**config.mk**
```make
export PLATFORM = ihp-sg13g2
export DESIGN_NAME = mem_arbiter
export DESIGN_NICKNAME = d
export VERILOG_FILES = /design/src/rtl/mem_arbiter.sv
export SDC_FILE = /design/constraint.sdc
export NUM_CORES = 1
export LEC_CHECK = 0
export ABC_CLOCK_PERIOD_IN_PS = 1600
export BUFFER_PORTS_ARGS = -buffer_cell sg13g2_buf_4
export CORE_MARGIN = 35
export CORE_UTILIZATION = 55
export DETAILED_ROUTE_END_ITERATION = 6
export PLACE_DENSITY = 0.95
export RECOVER_POWER = 50
export SLEW_MARGIN = 20
export SYNTH_ARGS = -nofsm -noshare
export SYNTH_HDL_FRONTEND = slang
export SYNTH_SLANG_ARGS = --single-unit
```
**constraint.sdc**
```tcl
create_clock -name clk -period 1.6 [get_ports clk]
set_input_delay 0.24 -clock clk [delete_from_list [all_inputs] [get_ports clk]]
set_output_delay 0.24 -clock clk [all_outputs]
set_load 0.01 [all_outputs]
```
**src/rtl/mem_arbiter.sv**
```systemverilog
// CPU / debug-port arbiter in front of a single-port synchronous-read memory.
// Optional: define MEM_ARB_LOCK_EN for cpu_lock/dbg_lock ownership retention.
module mem_arbiter #(
  parameter int ADDR_WIDTH   = 8,
  parameter int DATA_WIDTH   = 8,
  parameter int STARVE_LIMIT = 4
) (
  input  logic                  clk,
  input  logic                  arst_n,
  input  logic                  cpu_req,
  input  logic                  cpu_we,
  input  logic [ADDR_WIDTH-1:0] cpu_addr,
  input  logic [DATA_WIDTH-1:0] cpu_wdata,
  output logic                  cpu_gnt,
  output logic                  cpu_rvalid,
  output logic [DATA_WIDTH-1:0] cpu_rdata,
  input  logic                  dbg_req,
  input  logic                  dbg_we,
  input  logic [ADDR_WIDTH-1:0] dbg_addr,
  input  logic [DATA_WIDTH-1:0] dbg_wdata,
  output logic                  dbg_gnt,
  output logic                  dbg_rvalid,
  output logic [DATA_WIDTH-1:0] dbg_rdata,
`ifdef MEM_ARB_LOCK_EN
  input  logic                  cpu_lock,
  input  logic                  dbg_lock,
`endif
  output logic [ADDR_WIDTH-1:0] mem_addr,
  output logic [DATA_WIDTH-1:0] mem_wdata,
  output logic                  mem_we,
  input  logic [DATA_WIDTH-1:0] mem_rdata
);

  typedef enum logic [1:0] {
    IDLE,
    ACCESS,
    RESP
  } state_t;

  localparam logic [7:0] LIMIT = 8'(STARVE_LIMIT);

  state_t                state;
  logic                  own_dbg;
  logic [7:0]            dbg_wait;
  logic [DATA_WIDTH-1:0] cpu_hold;
  logic [DATA_WIDTH-1:0] dbg_hold;
  logic                  starve;
  logic                  pick_dbg;
`ifdef MEM_ARB_LOCK_EN
  logic                  own_vld;
`endif

  assign starve = (dbg_wait == LIMIT);

  always_comb begin
    pick_dbg = dbg_req && (!cpu_req || starve);
`ifdef MEM_ARB_LOCK_EN
    if (own_vld && own_dbg && dbg_lock && dbg_req)
      pick_dbg = 1'b1;
    else if (own_vld && !own_dbg && cpu_lock && cpu_req)
      pick_dbg = 1'b0;
`endif
  end

  // Memory data arrives during RESP; pass it through, then hold it.
  assign cpu_rdata = cpu_rvalid ? mem_rdata : cpu_hold;
  assign dbg_rdata = dbg_rvalid ? mem_rdata : dbg_hold;

  always_ff @(posedge clk) begin
    if (!arst_n) begin
      state      <= IDLE;
      own_dbg    <= 1'b0;
      dbg_wait   <= '0;
      cpu_gnt    <= 1'b0;
      dbg_gnt    <= 1'b0;
      cpu_rvalid <= 1'b0;
      dbg_rvalid <= 1'b0;
      mem_we     <= 1'b0;
      mem_addr   <= '0;
      mem_wdata  <= '0;
      cpu_hold   <= '0;
      dbg_hold   <= '0;
`ifdef MEM_ARB_LOCK_EN
      own_vld    <= 1'b0;
`endif
    end else begin
      cpu_gnt    <= 1'b0;
      dbg_gnt    <= 1'b0;
      cpu_rvalid <= 1'b0;
      dbg_rvalid <= 1'b0;
      mem_we     <= 1'b0;

      if (!dbg_req || dbg_gnt)
        dbg_wait <= '0;
      else if (dbg_wait != LIMIT)
        dbg_wait <= dbg_wait + 8'd1;

      unique case (state)
        IDLE: begin
          if (cpu_req || dbg_req) begin
            own_dbg   <= pick_dbg;
            mem_addr  <= pick_dbg ? dbg_addr : cpu_addr;
            mem_wdata <= pick_dbg ? dbg_wdata : cpu_wdata;
            mem_we    <= pick_dbg ? dbg_we : cpu_we;
            cpu_gnt   <= !pick_dbg;
            dbg_gnt   <= pick_dbg;
            state     <= ACCESS;
`ifdef MEM_ARB_LOCK_EN
            own_vld   <= 1'b1;
`endif
          end
        end
        ACCESS: begin
          // mem_we is high in ACCESS exactly for writes
          if (mem_we) begin
            state <= IDLE;
          end else begin
            cpu_rvalid <= !own_dbg;
            dbg_rvalid <= own_dbg;
            state      <= RESP;
          end
        end
        RESP: begin
          if (own_dbg)
            dbg_hold <= mem_rdata;
          else
            cpu_hold <= mem_rdata;
          state <= IDLE;
        end
        default: state <= IDLE;
      endcase
    end
  end

endmodule

```
# ---- Yosys cells after proc, flatten, opt, wreduce, memory -nomap -nowiden
# Index checks and enable logic that the tools add are counted.
dict set report word_totals {
  reg_bits 48
  latch_bits 0
  ram_bits 0
  romBits 0
  output_inout_bits 37
  n_memories 0
}
dict set report classes {
  addsub 1
  n_mul 0
  div_mod_pow 0
  magnitude_cmp 0
  n_eq_ne 5
  n_shift 0
  mux 8
  bitwise 3
  n_reduce_logical 15
}
# cell n
set ops {}
lappend ops {{two-way mux 8 bit} 4}
lappend ops {{adder 8 x 1 -> 8 bit (second input constant)} 1}
lappend ops {{equality test 8 x 3 -> 1 bit (second input constant)} 1}
lappend ops {{inequality test 8 x 3 -> 1 bit (second input constant)} 1}
lappend ops {{AND reduction 2 bit} 3}
lappend ops {{zero test 1 bit} 4}
lappend ops {{two-way mux 2 bit} 2}
lappend ops {{case mux 2 bit (2 select lines)} 1}
lappend ops {{logical OR 1 bit} 3}
lappend ops {{inverter 1 bit} 3}
lappend ops {{AND reduction 3 bit} 1}
lappend ops {{OR reduction 3 bit} 1}
lappend ops {{equality test 2 x 1 -> 1 bit (second input constant)} 1}
lappend ops {{equality test 2 bit (second input constant)} 1}
lappend ops {{zero test 2 bit} 1}
lappend ops {{inequality test 2 bit (second input constant)} 1}
lappend ops {{OR reduction 2 bit} 1}
lappend ops {{logical AND 1 bit} 1}
lappend ops {{two-way mux 1 bit} 1}

# ---- Logic depth before layout (Yosys ltp)
# Gate-level depths: netlist of the first run.
dict set report depth {
  word_depth 4
  mapped_depth 7
  depth_no_buf 4
}

# ---- Least setup slack after synthesis of the first run
# OpenSTA, ideal clock, no wires.
dict set report synth_path {
  path_kind {flip-flop to flip-flop}
  start {register dbg_wait[4]}
  end {register mem_wdata[1]}
  setup_time_ps 138
  arrival_time_ps 909
  required_time_ps 1462
  setup_slack_ps 553
  stages_incl_launch_ff 7
  n_path_buf 2
  path_cell_list {dfrbpq_1 -> nor4_2 -> nand4_1 -> and3_1 -> buf_4 -> buf_4 -> a221oi_1}
}
dict set report synth_between {
  elab_chain_cells 4
}
# item line
set synth_rtl {}
lappend synth_rtl {{start: declaration} 44} ;# logic [7:0] dbg_wait;
lappend synth_rtl {{start signal: assignment} 96} ;# dbg_wait <= dbg_wait + 8'd1;
lappend synth_rtl {{equality test 8 x 3 -> 1 bit} 53} ;# assign starve = (dbg_wait == LIMIT);
lappend synth_rtl {{logical OR 1 bit} 56} ;# pick_dbg = dbg_req && (!cpu_req || starve);
lappend synth_rtl {{logical AND 1 bit} 56}
lappend synth_rtl {{two-way mux 8 bit} 103} ;# mem_wdata <= pick_dbg ? dbg_wdata : cpu_wdata;
lappend synth_rtl {{end signal: assignment} 103}
lappend synth_rtl {{end: declaration} 29} ;# output logic [DATA_WIDTH-1:0] mem_wdata,
# No other way between the ends.
# A chain may end at the register's enable or synchronous reset.

# ---- Worst setup path after layout of the first run
dict set report layout_path {
  start {register dbg_wait[4]}
  end {register mem_addr[5]}
}
dict set report layout_between {
  elab_chain_cells 4
}
# item line
set layout_rtl {}
lappend layout_rtl {{equality test 8 x 3 -> 1 bit} 53}
lappend layout_rtl {{logical OR 1 bit} 56}
lappend layout_rtl {{logical AND 1 bit} 56}
lappend layout_rtl {{two-way mux 8 bit} 102} ;# mem_addr <= pick_dbg ? dbg_addr : cpu_addr;
lappend layout_rtl {{end signal: assignment} 102}
lappend layout_rtl {{end: declaration} 28} ;# output logic [ADDR_WIDTH-1:0] mem_addr,
# No other way between the ends.

==> flow_metrics.py, run 1 <==
metrics = {
    "outcome": {
        "status": "finished clean",
    },
    "yosys": {
        "postSynthAreaPerCell_um2": 16.4,
        "synth_xor_area_frac": 0.0214,
        "synth_warnings": 1,
        "yosys.area.top_type_share": 0.496,
        "synth-simple-area-share": 0.204,
        "synthMuxAreaShare": 0.0957,
        "post-synth-top-count-cell": "dfrbpq_1",
        "synth_commonest_cells": "48 x dfrbpq_1, 37 x inv_1, 27 x nor2_1, 25 x mux2_1, 19 x nand3_1",
        "netlist_area_mm2": 0.00474,
        "yosys-top-cells-area": "dfrbpq_1 50%, mux2_1 9.6%, a221oi_1 4.9%, inv_1 4.2%, nand4_1 4.1%",
        "ys_ff_latch": 48,
        "ys_types": 28,
        "postSynthCellCount": 289,
        "synth-compound-area-share": 0.0995,
        "yosysTopAreaCell": "dfrbpq_1",
        "ys_seq_area_frac": 0.496,
        "synth_ff_type": "dfrbpq_1",
        "synth_comb_area_leader": "simple AND/OR/NAND/NOR gates",
    },
    "sta": {
        "rsz0062_at_grt": "false",
        "hold_ws_ns": 0.196,
        "drv_slew": 0,
        "fin_skew_ns": 0.00414,
        "tns_ns": 0,
        "relSlewSlack": 0.875,
        "setup_viol": 0,
        "worstMarginPinSlew_ns": 0.313,
        "max_clock_freq_mhz": 748,
        "finalCritPeriodShare": 0.835,
        "finalHoldViolCount": 0,
        "drv_fanout": 0,
        "period_needed_ns": 1.34,
    },
    "global_routing": {
        "grt-ovfl-total": 0,
        "gr-usage-all-layers": 0.0618,
        "first_global_vias": 2539,
        "grt_pass1_wl_um": 18100,
        "antenna_found_initial": 0,
        "grt_max_degree": 9,
    },
    "finish": {
        "nets": 482,
        "antenna_cells": 0,
        "drive_gt1_frac": 0.164,
        "fillers": 328,
        "fin_util": 0.778,
        "area_growth_pct": 32.2,
    },
    "critical_path": {
        "crit_buf_inv": 1,
        "slowest_stage": "nand4_1",
        "critPathCaptureType": "flip-flop",
        "path_max_fanout": 8,
        "slowest_delay_ns": 0.28,
        "r2r_end": "mem_addr[5]",
        "r2r_slack_ns": 0.26,
        "crit_family": "simple AND/OR/NAND/NOR gates",
        "crit_arrival_ns": 1.43,
        "reg2reg_from": "dbg_wait[4]",
        "cp_cell_sequence": "nor4_2 > nand4_1 > a21oi_2 > buf_1 > a221oi_1",
        "critPathLaunchType": "flip-flop",
        "required_ns": 1.69,
        "worstSetupPathDepth": 5,
        "crit_type": "flip-flop to flip-flop",
        "r2r_cells": 5,
    },
    "power_and_ir_drop": {
        "p_leak_nw": 155,
        "vdd_drop_max_mv": 2.98,
        "powerDensity_mw_per_mm2": 407,
        "p_total_w": 0.00255,
    },
    "floorplanning": {
        "die_w_um": 163,
        "taps": 0,
        "fp.dieH_um": 163,
        "row_count": 23,
        "start_util": 0.589,
        "dieArea_mm2": 0.0265,
        "coreArea_mm2": 0.00805,
        "ios": 83,
    },
    "min_path": {
        "min_from": "mem_rdata[1]",
        "min_to": "cpu_hold[1]",
        "whs_path_depth": 3,
        "worstHoldPathType": "primary input to flip-flop",
    },
    "placed_design": {
        "post-dp-hpwl_um": 10100,
        "port_buffers": 82,
        "place_congestion": 0.531,
    },
    "clock_tree": {
        "clock_latency_ns": 0.23,
        "cts_buffer_depth": 2,
        "clk_transition_reported_paths_ns": 0.05,
        "ctsHoldBuffers": 0,
        "ctsRootBufferMaster": "buf_4",
        "postCtsSetupBuffers": 0,
        "postCtsResizedCells": 0,
        "cts_tree": "built",
        "htreeDepth": 3,
        "numCtsBuffers": 9,
        "cts.sinks": 48,
    },
    "route": {
        "drc_errors": 0,
        "wl_metal4_um": 595,
        "vias_per_cell": 5.79,
        "dr.first_iter.drc_count": 190,
        "totalWireLength_um": 12300,
        "num_vias": 2514,
        "wl_metal3_um": 4890,
        "ant_nets": 0,
        "first_pass_iters": 4,
        "wl_per_cell_um": 28.3,
        "wl_metal2_um": 6790,
    },
    "job": {
        "max_cap_violations": 0,
    },
}
where the power goes:
part	switching [W]	internal (W)
logic	0.000201	0.000163
clock network	0.000255	0.000207
registers	0.0000264	0.00170
area by class of cell:
class                   count  area, um^2  area share
repair buffers            111        1230       0.197
clock buffers               9         131      0.0208
flip-flops and latches     48        2350       0.375
multi-input cells         181        2000       0.319
inverters                  37         201      0.0321
tie cells                  48         348      0.0556
cells by family (layout without fill, tap and decap cells):
| logic type | count (synthesis) | in the layout |
|---|---|---|
| simple gates | 107 | 107 |
| flops | 48 | 48 |
| mux | 25 | 25 |
| buf+inv | 59 | 157 |
| other cells | 1 | 48 |
| compound gates | 42 | 42 |
| xor+xnor | 7 | 7 |
per-layer routing:
| layer | part of all wire | track usage | vias to the layer above |
|---|---|---|---|
| Metal1 | - | - | 1277 |
| Metal2 | 0.55 | 0.166 | 1134 |
| Metal3 | 0.40 | 0.0878 | 103 |
| Metal4 | 0.049 | 0.00235 | 0 |
| Metal5 | 0 | 0 | - |
metrics by stage:
| stage | setup WS, ns | std cells | instance area (um^2) |
|---|---|---|---|
| after CTS | 0.122 | 434 | 6430 |
| after detailed placement | 0.132 | 425 | 6300 |
| after global routing | 0.130 | 434 | 6270 |
| final | 0.264 | 434 | 6270 |
| after global placement | 0.280 | 425 | 6300 |
| after floorplan | 0.553 | 336 | 5080 |
registers in the layout, indices dropped and copies added (netlist names):
| name | flops |
|---|---|
| cpu_gnt | 1 |
| cpu_hold | 8 |
| cpu_rvalid | 1 |
| dbg_gnt | 1 |
| dbg_hold | 8 |
| dbg_rvalid | 1 |
| dbg_wait | 8 |
| mem_addr | 8 |
| mem_wdata | 8 |
| mem_we | 1 |
| own_dbg | 1 |
| state | 2 |
worst max-delay path by stage:
stage	start	end	slack, ns
6_report	dbg_wait[4]	mem_addr[5]	0.26
5_1_grt	dbg_wait[4]	mem_addr[3]	0.13
4_1_cts	dbg_wait[4]	mem_addr[5]	0.12
3_5_place_dp	dbg_wait[4]	mem_addr[5]	0.13
3_3_place_gp	dbg_wait[4]	mem_addr[5]	0.28
2_1_floorplan	dbg_wait[4]	mem_wdata[1]	0.55
worst min-delay path: cells and delay by family:
kind | cells | cell delay, ns
simple gates | 1 | 0.03
compound gates | 1 | 0.05
buf+inv | 1 | 0.06
cell usage in the layout, fill, tap and decap left out, types with 2 or more instances in the layout:
master / synthesis / final
a21oi_1: 9 / 8
o21ai_1: 16 / 16
a221oi_1: 16 / 16
nand2_1: 10 / 10
buf_4: 3 / 68
nor3_1: 2 / 2
and3_1: 2 / 2
dfrbpq_1: 48 / 48
mux2_1: 25 / 25
nand4_1: 18 / 18
and2_1: 13 / 13
xor2_1: 5 / 5
xnor2_1: 2 / 2
tiehi: 1 / 48
nor2_1: 27 / 27
inv_1: 37 / 37
buf_1: 17 / 52
nand2b_1: 9 / 9
nand3_1: 19 / 19
(Power assumes the default switching activity.)
==> run 2: changes to the inputs <==
- ABC_AREA: default -> 1
- ABC_CLOCK_PERIOD_IN_PS: 1600 -> 1200
- CORE_UTILIZATION: 55 -> 47
- PLACE_DENSITY: 0.95 -> 0.88
- clock period: 1.6 -> 1.2 ns (I/O delays scaled with it)
==> run 2 against run 1 <==
  * Combinational power up 27%
  * Utilization down 12 points
  * Flip-flop and latch count unchanged
  * Global-route usage down 1.1 points
  * Critical path type unchanged
==> flow_metrics.py, run 2 <==
metrics = {
    "outcome": {
        "status": "finished clean",
    },
    "power_and_ir_drop": {
        "switching_share": 0.177,
        "seqPwrFrac": 0.685,
        "clkPwrFrac": 0.178,
        "powerDensity_mw_per_mm2": 551,
        "comb_power_share": 0.137,
        "p_sw_w": 0.000596,
        "p_total_w": 0.00337,
        "internal_power_w": 0.00277,
        "p_leak_nw": 231,
        "vdd_drop_max_mv": 5.76,
    },
    "finish": {
        "multi_input_comb_area_mm2": 0.00179,
        "antenna_cells": 0,
        "area_growth_pct": 34.4,
        "layout_common_cells": "68 x buf_4, 49 x nand2_1, 48 x dfrbpq_1, 48 x tiehi, 43 x buf_1",
        "nets": 512,
        "drive_gt1_frac": 0.188,
        "final_common_cell": "buf_4",
        "regArea_mm2": 0.00235,
        "design_area_mm2": 0.00611,
        "fillers": 479,
    },
    "placed_design": {
        "post-dp-hpwl_um": 9280,
        "place_congestion": 0.554,
        "placed_area_mm2": 0.00613,
        "port_buffers": 82,
    },
    "critical_path": {
        "critPathLaunchType": "flip-flop",
        "cpMostUsedCell": "nand2_2",
        "slowest_delay_ns": 0.21,
        "path_max_fanout": 8,
        "crit_type": "flip-flop to flip-flop",
        "slowest_stage": "dfrbpq_1",
        "crit_arrival_ns": 1.21,
        "cp_cell_sequence": "inv_2 > nand2_2 > nor2_2 > nand2_2 > nand2_2 > nand2_2 > buf_2 > nand2_1 > nor2b_1 > nor2b_1",
        "critPathCaptureType": "flip-flop",
        "crit_family": "simple AND/OR/NAND/NOR gates",
        "crit_buf_inv": 2,
        "required_ns": 1.32,
    },
    "route": {
        "drc_errors": 0,
        "dr.first_iter.drc_count": 133,
        "totalWireLength_um": 10700,
        "vias_per_cell": 5.01,
        "wl_per_cell_um": 23.1,
        "num_vias": 2325,
        "first_pass_iters": 4,
        "ant_nets": 0,
    },
    "yosys": {
        "ys_ff_latch": 48,
        "synth_ff_type": "dfrbpq_1",
        "synth_warnings": 1,
        "netlist_area_mm2": 0.00455,
        "yosys-top-cells-area": "dfrbpq_1 52%, a21oi_1 8.4%, nand2_1 7.8%, nor2b_1 6.6%, o21ai_1 5.0%",
        "postSynthAreaPerCell_um2": 14.3,
        "ys_types": 22,
        "synth_commonest_cells": "49 x nand2_1, 48 x dfrbpq_1, 42 x a21oi_1, 41 x inv_1, 33 x nor2b_1",
        "yosys.area.top_type_share": 0.517,
        "ys_seq_area_frac": 0.517,
        "post-synth-top-count-cell": "nand2_1",
        "postSynthCellCount": 317,
        "yosysTopAreaCell": "dfrbpq_1",
    },
    "sta": {
        "tns_ns": 0,
        "relSlewSlack": 0.909,
        "max_clock_freq_mhz": 918,
        "period_needed_ns": 1.09,
        "drv_fanout": 0,
        "worstMarginPinSlew_ns": 0.227,
        "rsz0062_at_grt": "false",
        "fin_skew_ns": 0.00381,
        "setup_viol": 0,
        "finalCritPeriodShare": 0.908,
        "drv_slew": 0,
        "finalHoldViolCount": 0,
    },
    "floorplanning": {
        "taps": 0,
        "fp.dieH_um": 168,
        "start_util": 0.491,
        "coreArea_mm2": 0.00925,
        "ios": 83,
        "dieArea_mm2": 0.0283,
        "row_count": 25,
        "die_w_um": 168,
    },
    "global_routing": {
        "grt_max_degree": 9,
        "grt-ovfl-total": 0,
        "gr-usage-all-layers": 0.0510,
        "antenna_found_initial": 0,
        "grt_pass1_wl_um": 16000,
        "first_global_vias": 2346,
    },
    "clock_tree": {
        "cts_tree": "built",
        "clk_transition_reported_paths_ns": 0.05,
        "ctsHoldBuffers": 0,
        "ctsRootBufferMaster": "buf_4",
        "numCtsBuffers": 9,
        "cts_buffer_depth": 2,
        "clock_latency_ns": 0.23,
        "postCtsResizedCells": 0,
        "cts.sinks": 48,
        "postCtsSetupBuffers": 0,
        "htreeDepth": 3,
    },
    "job": {
        "max_cap_violations": 0,
    },
    "min_path": {
        "worstHoldPathType": "primary input to flip-flop",
    },
}
-- run 2: cell count changes in the layout (fill, tap and decap cells not counted), moves of 16 or more --
cell,change
a221oi_1,-16
nor2b_1,+32
a21oi_1,+34
nand4_1,-18
mux2_1,-25
nand2_1,+39
-- run 2: layer usage --
metal	routed length (um)	vias to the layer above	GRT usage
Metal1	-	1287	-
Metal2	5490	1008	0.122
Metal3	5080	30	0.0858
Metal4	124	0	0
Metal5	0	-	0
-- run 2: logic make-up (layout without fill, tap and decap cells) --
group / Yosys count / after routing / share of synthesized area
DFF: 48 / 48 / 0.517
xor gates and xnor gates: 2 / 2 / 0.00638
buffers and inverters: 63 / 163 / 0.0878
AOI/OAI and AO/OA: 68 / 68 / 0.137
other: 1 / 48 / 0.00160
and+or+nand+nor: 135 / 135 / 0.250
-- run 2: area by class of cell --
cell class,instances,area share
Clock buffer,9,0.0214
Inverter,48,0.0454
Multi-Input combinational cell,205,0.293
Sequential cell,48,0.385
Tie cell,48,0.0570
Timing Repair Buffer,106,0.199
-- run 2: stage by stage --
step	hold slack (ns)	utilization	std cells	worst slack, ns
after floorplan	0.255	-	364	0.255
after global placement	0.266	0.663	455	0.175
after detailed placement	0.269	0.663	455	0.119
after CTS	0.0978	0.677	464	0.0971
after global routing	0.0827	0.661	464	0.00498
final	0.110	0.661	464	0.110
-- run 2: worst paths after layout --
check                            startpoint            to  slack (ns)  cells past startpoint
worst max-delay path            dbg_wait[0]  mem_wdata[2]        0.11                     10
worst min-delay path                 cpu_we        mem_we        0.11                      3
worst max register to register  dbg_wait[0]  mem_wdata[2]        0.11                     10
worst min register to register      own_dbg    cpu_rvalid        0.28                      1
-- run 2: power by group through the flow --
stage	combinational, W	sequential, W	clock, W
final	0.000462	0.00231	0.000600
after global routing	0.000516	0.00231	0.000684
after CTS	0.000509	0.00231	0.000623
after detailed placement	0.000507	0.00234	0
after global placement	0.000495	0.00234	0
after floorplan	0.000227	0.00234	0
-- run 2: worst register-to-register path, delay by kind of cell (launching register included) --
kind                   cells  stage delay (ns)
AND/OR/NAND/NOR            8             0.59
flip-flops                 1             0.21
buffers and inverters      2             0.18
==> run 3: changes to the inputs <==
- ABC_AREA: 1 -> default
- CORE_UTILIZATION: 47 -> 48
- PLACE_DENSITY: 0.88 -> 0.89
==> run 3 against run 2 <==
  * Non-clock buffer count increased by 8
  * Critical path depth fell by 4
  * Utilization is 2.1 points higher
  * Clock skew about the same
  * Register-to-register slack lost 0.05 ns
  * First-iteration DRC count is 8.3% higher
  * Total power increased by 0.89%
  * Via count is 7.1% higher
  * Sequential power is essentially flat
  * Critical endpoint is now mem_wdata[7]
  * Largest power group unchanged
  * Highest routed layer unchanged
==> flow_metrics.py, run 3 (synthesis gave the netlist of run 1 again) <==
metrics = {
    "outcome": {
        "status": "finished clean",
    },
    "sta": {
        "fin_skew_ns": 0.00340,
        "rsz0062_at_grt": "false",
        "relSlewSlack": 0.876,
        "drv_slew": 0,
        "finalWorstSetupSlack_ns": 0.0614,
        "period_needed_ns": 1.14,
        "max_clock_freq_mhz": 878,
        "finalHoldViolCount": 0,
        "setup_viol": 0,
        "finalCritPeriodShare": 0.949,
        "drv_fanout": 0,
        "tns_ns": 0,
        "hold_ws_ns": 0.133,
        "worstMarginPinSlew_ns": 0.312,
    },
    "placed_design": {
        "placed_area_mm2": 0.00634,
        "place_ws_ns": 0.0231,
        "post-dp-hpwl_um": 9900,
        "port_buffers": 82,
        "place_congestion": 0.559,
    },
    "floorplanning": {
        "dieArea_mm2": 0.0287,
        "start_util": 0.507,
        "coreArea_mm2": 0.00934,
        "ios": 83,
        "fp.dieH_um": 169,
        "taps": 0,
        "row_count": 25,
        "die_w_um": 169,
    },
    "finish": {
        "nets": 485,
        "fin_util": 0.681,
        "design_area_mm2": 0.00636,
        "final_common_cell": "buf_4",
        "drive_gt1_frac": 0.195,
        "layout_common_cells": "75 x buf_4, 48 x tiehi, 46 x dfrbpq_1, 44 x buf_1, 37 x inv_1",
        "area_growth_pct": 34.3,
        "antenna_cells": 0,
    },
    "power_and_ir_drop": {
        "vdd_drop_max_mv": 4.50,
        "internal_power_w": 0.00278,
        "p_sw_w": 0.000625,
        "clkPwrFrac": 0.177,
        "seqPwrFrac": 0.678,
        "comb_power_share": 0.145,
        "p_leak_nw": 231,
        "switching_share": 0.184,
        "powerDensity_mw_per_mm2": 534,
    },
    "critical_path": {
        "reg2reg_from": "dbg_wait[3]",
        "critPathCaptureType": "flip-flop",
        "critPathLaunchType": "flip-flop",
        "startpoint": "dbg_wait[3]",
        "r2r_end": "mem_wdata[7]",
        "r2r_cells": 6,
        "crit_type": "flip-flop to flip-flop",
        "r2r_slack_ns": 0.06,
        "crit_arrival_ns": 1.21,
        "path_max_fanout": 7,
        "required_ns": 1.28,
    },
    "clock_tree": {
        "cts.sinks": 48,
        "ctsRootBufferMaster": "buf_4",
        "clk_transition_reported_paths_ns": 0.05,
        "cts_buffer_depth": 2,
        "numCtsBuffers": 9,
        "clock_latency_ns": 0.22,
        "cts_tree": "built",
        "htreeDepth": 3,
    },
    "global_routing": {
        "grt_use_metal3": 0.0914,
        "grt_pass1_wl_um": 17700,
        "gr-usage-metal2": 0.130,
        "grt_most_used_layer": "Metal2",
        "first_global_vias": 2595,
        "use_metal4": 0.00169,
        "grt-ovfl-total": 0,
        "antenna_found_initial": 0,
        "gr-usage-all-layers": 0.0548,
        "grt_max_degree": 9,
    },
    "route": {
        "drc_errors": 0,
        "totalWireLength_um": 11700,
        "dr.first_iter.drc_count": 144,
        "vias_per_cell": 5.70,
        "first_pass_iters": 4,
        "num_vias": 2490,
        "ant_nets": 0,
        "wl_per_cell_um": 26.8,
    },
    "min_path": {
        "min_from": "arst_n",
        "worstHoldPathType": "primary input to flip-flop",
        "min_to": "mem_addr[7]",
        "whs_path_depth": 3,
    },
    "job": {
        "max_cap_violations": 0,
    },
}
==> run 3: worst max path at each step <==
| stage | slack [ns] | endpoint |
|---|---|---|
| final | 0.06 | mem_wdata[7] |
| after global routing | 0.02 | mem_wdata[0] |
| after CTS | 0.006 | mem_wdata[0] |
| after detailed placement | 0.02 | mem_wdata[0] |
| after global placement | 0.08 | mem_addr[3] |
| after floorplan | 0.15 | mem_wdata[1] |
==> run 3: metrics by stage <==
stage	power, W	instances
after floorplan	0.00258	336
after global placement	0.00285	426
after detailed placement	0.00286	426
after CTS	0.00346	435
after global routing	0.00353	437
final	0.00340	437
==> run 3: power groups by stage <==
stage | Clock, W | Sequential [W] | Combinational [W]
final | 0.000603 | 0.00230 | 0.000493
after floorplan | 0 | 0.00233 | 0.000242
after CTS | 0.000624 | 0.00231 | 0.000530
after detailed placement | 0 | 0.00234 | 0.000528
after global routing | 0.000673 | 0.00231 | 0.000544
after global placement | 0 | 0.00233 | 0.000510
==> run 3: worst max-delay path, stage by stage, from the launching register on <==
cell and delay (ns):
dfrbpq_1 0.21, nor4_2 0.15, nand4_1 0.11, buf_2 0.12
and3_2 0.14, buf_4 0.11, a221oi_1 0.16
==> run 3: repair_timing <==
item,CTS,global route
hold buffers,0,0
endpoints found under the setup margin,0,24
setup buffers,0,2
gates resized for setup,0,6
==> run 3: area by class of cell <==
type / count / area (um^2)
fill: 431 / 2980
multi-input combinational: 181 / 2000
sequential: 48 / 2360
timing repair buffer: 114 / 1330
inverter: 37 / 201
clock buffer: 9 / 131
tie: 48 / 348
==> run 3: metal layers <==
| layer | vias up | routed length, um |
|---|---|---|
| Metal5 | - | 0 |
| Metal4 | 0 | 462 |
| Metal3 | 84 | 5540 |
| Metal2 | 1130 | 5710 |
| Metal1 | 1276 | - |
